$ cat config.mk
export PLATFORM = ihp-sg13g2
export DESIGN_NAME = spi_reg_target
export DESIGN_NICKNAME = d
export VERILOG_FILES = /design/src/rtl/spi_reg_pkg.sv /design/src/rtl/spi_reg_target_sync.sv /design/src/rtl/spi_reg_target.sv
export SDC_FILE = /design/constraint.sdc
export NUM_CORES = 1
export LEC_CHECK = 0
export BUFFER_PORTS_ARGS = -buffer_cell sg13g2_buf_2
export CAP_MARGIN = 10
export CORE_UTILIZATION = 50
export DETAILED_ROUTE_END_ITERATION = 12
export GPL_TIMING_DRIVEN = 0
export PLACE_DENSITY = 0.74
export SYNTH_ARGS = -nofsm -noshare
export SYNTH_HDL_FRONTEND = slang
export SYNTH_HIERARCHICAL = 1
export SYNTH_SLANG_ARGS = --single-unit
export TNS_END_PERCENT = 100
$ cat constraint.sdc
create_clock -name clk -period 1.5 [get_ports clk]
set_clock_uncertainty 0.1 [all_clocks]
set_input_delay 0.075 -clock clk [delete_from_list [all_inputs] [get_ports clk]]
set_output_delay 0.075 -clock clk [all_outputs]
set_load 0.03 [all_outputs]
$ cat src/rtl/spi_reg_pkg.sv
// Shared types and constants for the SPI register target.
package spi_reg_pkg;

    typedef enum logic [1:0] {IDLE, CMD, DATA} spi_tgt_state_e;

    localparam int CMD_RW_BIT = 7;
    localparam int BYTE_BITS  = 8;

endpackage

$ cat src/rtl/spi_reg_target_sync.sv
// Two-flop synchroniser with rise/fall strobes for one asynchronous SPI pin.
module spi_pin_sync
    import spi_reg_pkg::*;
#(
    parameter logic RST_LVL = 1'b0
) (
    input  logic clk,
    input  logic rst_n,
    input  logic i_pin,
    output logic o_level,
    output logic o_rise,
    output logic o_fall
);

    logic r_meta;
    logic r_sync;
    logic r_prev;

    // Reset to the pin's idle level so no edge is seen right after reset
    always_ff @(posedge clk or negedge rst_n) begin
        if (!rst_n) begin
            r_meta <= RST_LVL;
            r_sync <= RST_LVL;
            r_prev <= RST_LVL;
        end else begin
            r_meta <= i_pin;
            r_sync <= r_meta;
            r_prev <= r_sync;
        end
    end

    assign o_level = r_sync;
    assign o_rise  = r_sync & ~r_prev;
    assign o_fall  = ~r_sync & r_prev;

endmodule

$ cat src/rtl/spi_reg_target.sv
// SPI target with an 8-bit register bank; command byte then data bytes, MSB first.
// Define SPI_REG_AUTOINC_EN to step the address after every data byte (burst access).
module spi_reg_target
    import spi_reg_pkg::*;
#(
    parameter int         NREGS   = 8,
    parameter int         ADDR_W  = $clog2(NREGS),
    parameter logic       CPOL    = 1'b0,
    parameter logic       CPHA    = 1'b0,
    parameter logic [7:0] RST_VAL = 8'h00
) (
    input  logic                 clk,
    input  logic                 rst_n,
    input  logic                 ssn,
    input  logic                 scki,
    input  logic                 mosii,
    output logic                 misoo,
    output logic                 misooe,
    output logic [NREGS*8-1:0]   reg_q,
    output logic                 wr_stb,
    output logic [ADDR_W-1:0]    wr_addr,
    output logic [7:0]           wr_data,
    output logic                 frame_done
);

    localparam int                CNT_W    = $clog2(BYTE_BITS);
    localparam logic [CNT_W-1:0]  LAST_BIT = CNT_W'(BYTE_BITS - 1);
`ifdef SPI_REG_AUTOINC_EN
    localparam logic AUTOINC = 1'b1;
`else
    localparam logic AUTOINC = 1'b0;
`endif

    logic w_ssnLevel, w_ssnRise, w_ssnFall;
    logic w_unusedSckLevel, w_sckRise, w_sckFall;
    logic w_mosi, w_unusedMosiRise, w_unusedMosiFall;

    spi_pin_sync #(.RST_LVL(1'b1)) u_ssnSync (
        .clk(clk), .rst_n(rst_n), .i_pin(ssn),
        .o_level(w_ssnLevel), .o_rise(w_ssnRise), .o_fall(w_ssnFall)
    );

    spi_pin_sync #(.RST_LVL(CPOL)) u_sckSync (
        .clk(clk), .rst_n(rst_n), .i_pin(scki),
        .o_level(w_unusedSckLevel), .o_rise(w_sckRise), .o_fall(w_sckFall)
    );

    spi_pin_sync #(.RST_LVL(1'b0)) u_mosiSync (
        .clk(clk), .rst_n(rst_n), .i_pin(mosii),
        .o_level(w_mosi), .o_rise(w_unusedMosiRise), .o_fall(w_unusedMosiFall)
    );

    spi_tgt_state_e r_state, w_nextState;

    logic [CNT_W-1:0]     r_bitCnt;
    logic [BYTE_BITS-1:0] r_shiftIn;
    logic [BYTE_BITS-1:0] r_shiftOut;
    logic                 r_rw;
    logic [ADDR_W-1:0]    r_addr;
    logic                 r_first;
    logic                 r_misoo;
    logic                 r_misooe;
    logic                 r_wrStb;
    logic [ADDR_W-1:0]    r_wrAddr;
    logic [7:0]           r_wrData;
    logic                 r_frameDone;
    logic [7:0]           r_regs [NREGS];

    logic                 w_lead, w_trail, w_sample, w_shift, w_byteLast;
    logic                 w_cmdDone, w_dataDone, w_frameEnd, w_regWe;
    logic [BYTE_BITS-1:0] w_byte;
    logic [ADDR_W-1:0]    w_cmdAddr, w_nextAddr;

    // Leading edge leaves CPOL; CPHA picks which edge samples and which shifts
    assign w_lead     = CPOL ? w_sckFall : w_sckRise;
    assign w_trail    = CPOL ? w_sckRise : w_sckFall;
    assign w_sample   = CPHA ? w_trail : w_lead;
    assign w_shift    = CPHA ? w_lead : w_trail;
    assign w_byte     = {r_shiftIn[BYTE_BITS-2:0], w_mosi};
    assign w_byteLast = w_sample && (r_bitCnt == LAST_BIT);
    assign w_cmdAddr  = w_byte[ADDR_W-1:0];
    assign w_nextAddr = r_addr + ADDR_W'(1);
    assign w_regWe    = w_dataDone && !r_rw && (AUTOINC || r_first);

    always_ff @(posedge clk or negedge rst_n) begin
        if (!rst_n) r_state <= IDLE;
        else        r_state <= w_nextState;
    end

    // A byte finishing in the same clk as ssn rising still completes
    always_comb begin
        w_nextState = r_state;
        w_cmdDone   = 1'b0;
        w_dataDone  = 1'b0;
        w_frameEnd  = 1'b0;
        case (r_state)
            IDLE: if (w_ssnFall) w_nextState = CMD;
            CMD: begin
                if (w_byteLast) begin
                    w_cmdDone   = 1'b1;
                    w_nextState = DATA;
                end
            end
            DATA:    if (w_byteLast) w_dataDone = 1'b1;
            default: w_nextState = IDLE;
        endcase
        if (w_ssnRise && (r_state != IDLE)) begin
            w_nextState = IDLE;
            w_frameEnd  = 1'b1;
        end
    end

    always_ff @(posedge clk or negedge rst_n) begin
        if (!rst_n) begin
            for (int i = 0; i < NREGS; i++) r_regs[i] <= RST_VAL;
        end else if (w_regWe) begin
            r_regs[r_addr] <= w_byte;
        end
    end

    always_ff @(posedge clk or negedge rst_n) begin
        if (!rst_n) begin
            r_bitCnt    <= '0;
            r_shiftIn   <= '0;
            r_shiftOut  <= '0;
            r_rw        <= 1'b0;
            r_addr      <= '0;
            r_first     <= 1'b0;
            r_misoo     <= 1'b0;
            r_misooe    <= 1'b0;
            r_wrStb     <= 1'b0;
            r_wrAddr    <= '0;
            r_wrData    <= '0;
            r_frameDone <= 1'b0;
        end else begin
            r_wrStb     <= w_regWe;
            r_frameDone <= w_frameEnd;
            r_misooe    <= ~w_ssnLevel;
            if (w_regWe) begin
                r_wrAddr <= r_addr;
                r_wrData <= w_byte;
            end
            if (r_state == IDLE) begin
                if (w_ssnFall) begin
                    r_bitCnt   <= '0;
                    r_shiftIn  <= '0;
                    r_shiftOut <= '0;
                    r_misoo    <= 1'b0;
                end
            end else begin
                if (w_sample) begin
                    r_shiftIn <= w_byte;
                    r_bitCnt  <= r_bitCnt + CNT_W'(1);
                end
                if (w_cmdDone) begin
                    r_rw       <= w_byte[CMD_RW_BIT];
                    r_addr     <= w_cmdAddr;
                    r_first    <= 1'b1;
                    r_shiftOut <= w_byte[CMD_RW_BIT] ? r_regs[w_cmdAddr] : '0;
                end
                // Without auto-increment, bytes after the first read back as zero
                if (w_dataDone) begin
                    r_first    <= 1'b0;
                    if (AUTOINC) r_addr <= w_nextAddr;
                    r_shiftOut <= AUTOINC ? r_regs[w_nextAddr] : '0;
                end
                if (w_shift && (r_state == DATA) && r_rw) begin
                    r_misoo    <= r_shiftOut[BYTE_BITS-1];
                    r_shiftOut <= {r_shiftOut[BYTE_BITS-2:0], 1'b0};
                end
                if (w_ssnRise) begin
                    r_bitCnt  <= '0;
                    r_shiftIn <= '0;
                    r_misoo   <= 1'b0;
                end
            end
        end
    end

    for (genvar gi = 0; gi < NREGS; gi++) begin : gRegQ
        assign reg_q[8*gi +: 8] = r_regs[gi];
    end

    assign misoo      = r_misoo;
    assign misooe     = r_misooe;
    assign wr_stb     = r_wrStb;
    assign wr_addr    = r_wrAddr;
    assign wr_data    = r_wrData;
    assign frame_done = r_frameDone;

endmodule

==> flow_metrics.env <==
export IMPL_cts_buffers=17
export IMPL_drv_fanout=1
export IMPL_dr_pass1_iters=4
export IMPL_outcome="finished, violations left"
export IMPL_cpMaxStageDelayCell="nor3_2"
export IMPL_start_kind="flop"
export IMPL_ant_nets=0
export IMPL_failed_checks="max-fanout violations, negative setup slack"
export IMPL_worst_slack_ns=-0.1145
export IMPL_p_per_area_nw_per_um2=554.9
export IMPL_htree_levels=4
export IMPL_total_power_mw=5.857
export IMPL_grt_pass1_wl_um=27080
export IMPL_max_clock_freq_mhz=619.4
export IMPL_io_pins=84
export IMPL_start_util_pct=51.65
export IMPL_slew_headroom_pct=86.93
export IMPL_finalNetCount=519
export IMPL_crit_buf_inv=5
export IMPL_vdd_drop_max_mv=8.944
export IMPL_area_delta_synth_final_pct=20.46
export IMPL_min_path_type="flop to flop"
export IMPL_drtIter0Drc=168
export IMPL_clock_sinks=112
export IMPL_cpPeakStageDelay_ns=0.18
export IMPL_finalHoldViolCount=0
export IMPL_dp_final_hpwl_um=13040
export IMPL_core_um2=16960
export IMPL_placedCellCount=471
export IMPL_critPathTopFamily="buffers and inverters"
export IMPL_fin_util_pct=62.21
export IMPL_clockBufferDepth=2
export IMPL_cp_cell_sequence="buf_2 > buf_2 > nand2b_1 > nor4_2 > buf_2 > buf_2 > nand2_2 > nor3_2 > buf_8 > mux2_1"
export IMPL_required_ns=1.62
export IMPL_hold_ws_ns=0.09382
export IMPL_final_cell_area_um2=10550
export IMPL_syn_num_nets=358
export IMPL_placementRows=34
export IMPL_portBuffers=83
export IMPL_power_leakage_nw=475.3
export IMPL_die_w_um=167.4
export IMPL_synth_area_per_cell_um2=24.82
export IMPL_cp_max_fo=8
export IMPL_nWellTaps=0
export IMPL_dieArea_um2=28010
export IMPL_via_per_inst=6.596
export IMPL_cts_tree="done"
export IMPL_placed_cell_area_um2=9772
export IMPL_final_cells=512
export IMPL_path_clk_slew_ns=0.04
export IMPL_antenna_found_initial=0
export IMPL_grt_max_degree=17
export IMPL_fp_dieH_um=167.4
export IMPL_path_class="flop to flop"
export IMPL_drc=0
export IMPL_critPathArrivalTime_ns=1.74
export IMPL_setup_viol=62
export IMPL_grt_overflow_total=0
export IMPL_final_layout_size_suffix_gt1_share_pct=25.98
export IMPL_rsz0062_at_grt="true"
export IMPL_root_buffer="buf_4"
export IMPL_netlist_area_um2=8762
export IMPL_period_minus_slack_ns=1.614
export IMPL_pre_cts_slack_ns=-0.6938
export IMPL_crit_top_cell="buf_2"
export IMPL_vias=3377
export IMPL_wl_per_cell_um=35.28
export IMPL_fin_tns_setup_ns=-3.110
export IMPL_grt_usage_pct=8.817
export IMPL_grt_pass1_vias=3628
export IMPL_synthCells=353
export IMPL_maxCapViolations=0
export IMPL_max_slew_worst_pin_slew_ns=0.3277
export IMPL_antenna_cells=0
export IMPL_ys_warn_count=6
export IMPL_gp_congestion=0.5110
export IMPL_clock_latency_ns=0.34
export IMPL_maxSlewViolCount=0
export IMPL_wirelength_um=18060
export IMPL_finalCritPeriodShare_pct=107.6
export IMPL_end_kind="flop"
[where the power goes]
part	switching (mW)	internal [mW]
Sequential	0.0233	4.09
Clock	0.671	0.806
Combinational	0.158	0.109
[final cells by class]
| cell class | count | area, um^2 |
|---|---|---|
| fillers | 797 | 6410 |
| clock buffers | 17 | 391.9 |
| inverters | 21 | 114.3 |
| flip-flops and latches | 112 | 5487 |
| multi-input cells | 197 | 2996 |
| repair buffers | 143 | 1346 |
| plain buffers | 22 | 219.5 |
[layout by cell type (no fill, tap or decap)]
cell	count
and3_1	1
dlygate4sd3_1	3
buf_4	5
nor4_2	1
o21ai_1	20
a21o_1	1
mux2_1	78
nor4_1	1
a21oi_1	15
buf_1	58
or2_1	2
buf_2	91
dfrbpq_1	112
nor2_1	4
nand3_1	6
and4_1	1
nor2b_2	4
buf_8	25
nand2b_1	4
and2_1	8
nand2_1	6
nor2b_1	3
nand4_1	2
a22oi_1	15
inv_1	21
mux4_1	14
nor3_1	4
nor3_2	5
nand2_2	2
[path summary, 6_finish.rpt]
kind                                        from                end  slack, ns  depth (start not counted)
min in group asynchronous                  rst_n         wr_addr[1]       0.14                          3
max in group asynchronous                  rst_n          reg_q[63]       0.47                          5
worst max-delay path                  r_state[1]          reg_q[49]      -0.11                         10
worst max register to register        r_state[1]          reg_q[49]      -0.11                         10
worst min-delay path            u_ssnSync/r_meta  u_ssnSync/o_level       0.09                          0
worst min register to register  u_ssnSync/r_meta  u_ssnSync/o_level       0.09                          0
[routing by layer]
layer | wire, um | track usage [%]
Metal5 | 0 | 0
Metal2 | 9682 | 22.82
Metal3 | 7748 | 13.37
Metal4 | 632 | 0.1951
[flip-flops by register name, indices dropped and copies added, names as in the netlist, 2 cells and up]
name / count
wr_addr: 3
r_bitCnt: 3
wr_data: 8
r_addr: 3
r_shiftIn: 7
r_state: 2
reg_q: 64
r_shiftOut: 8
[worst reg2reg max path: cells and delay by family, from the launching register on]
family                 cells  stage delay, ns
multiplexers               1            0.16
buffers and inverters      5            0.53
AND/OR/NAND/NOR            4            0.54
flip-flops                 1            0.17
[timing repair]
item | in CTS | in global routing
endpoints found under the hold margin | 3 | 0
setup buffers | 21 | 5
pin swaps | 6 | 8
hold buffers | 3 | 0
gates resized for setup | 19 | 7
setup endpoints to repair | 83 | 82
(Power assumes the default switching activity.)
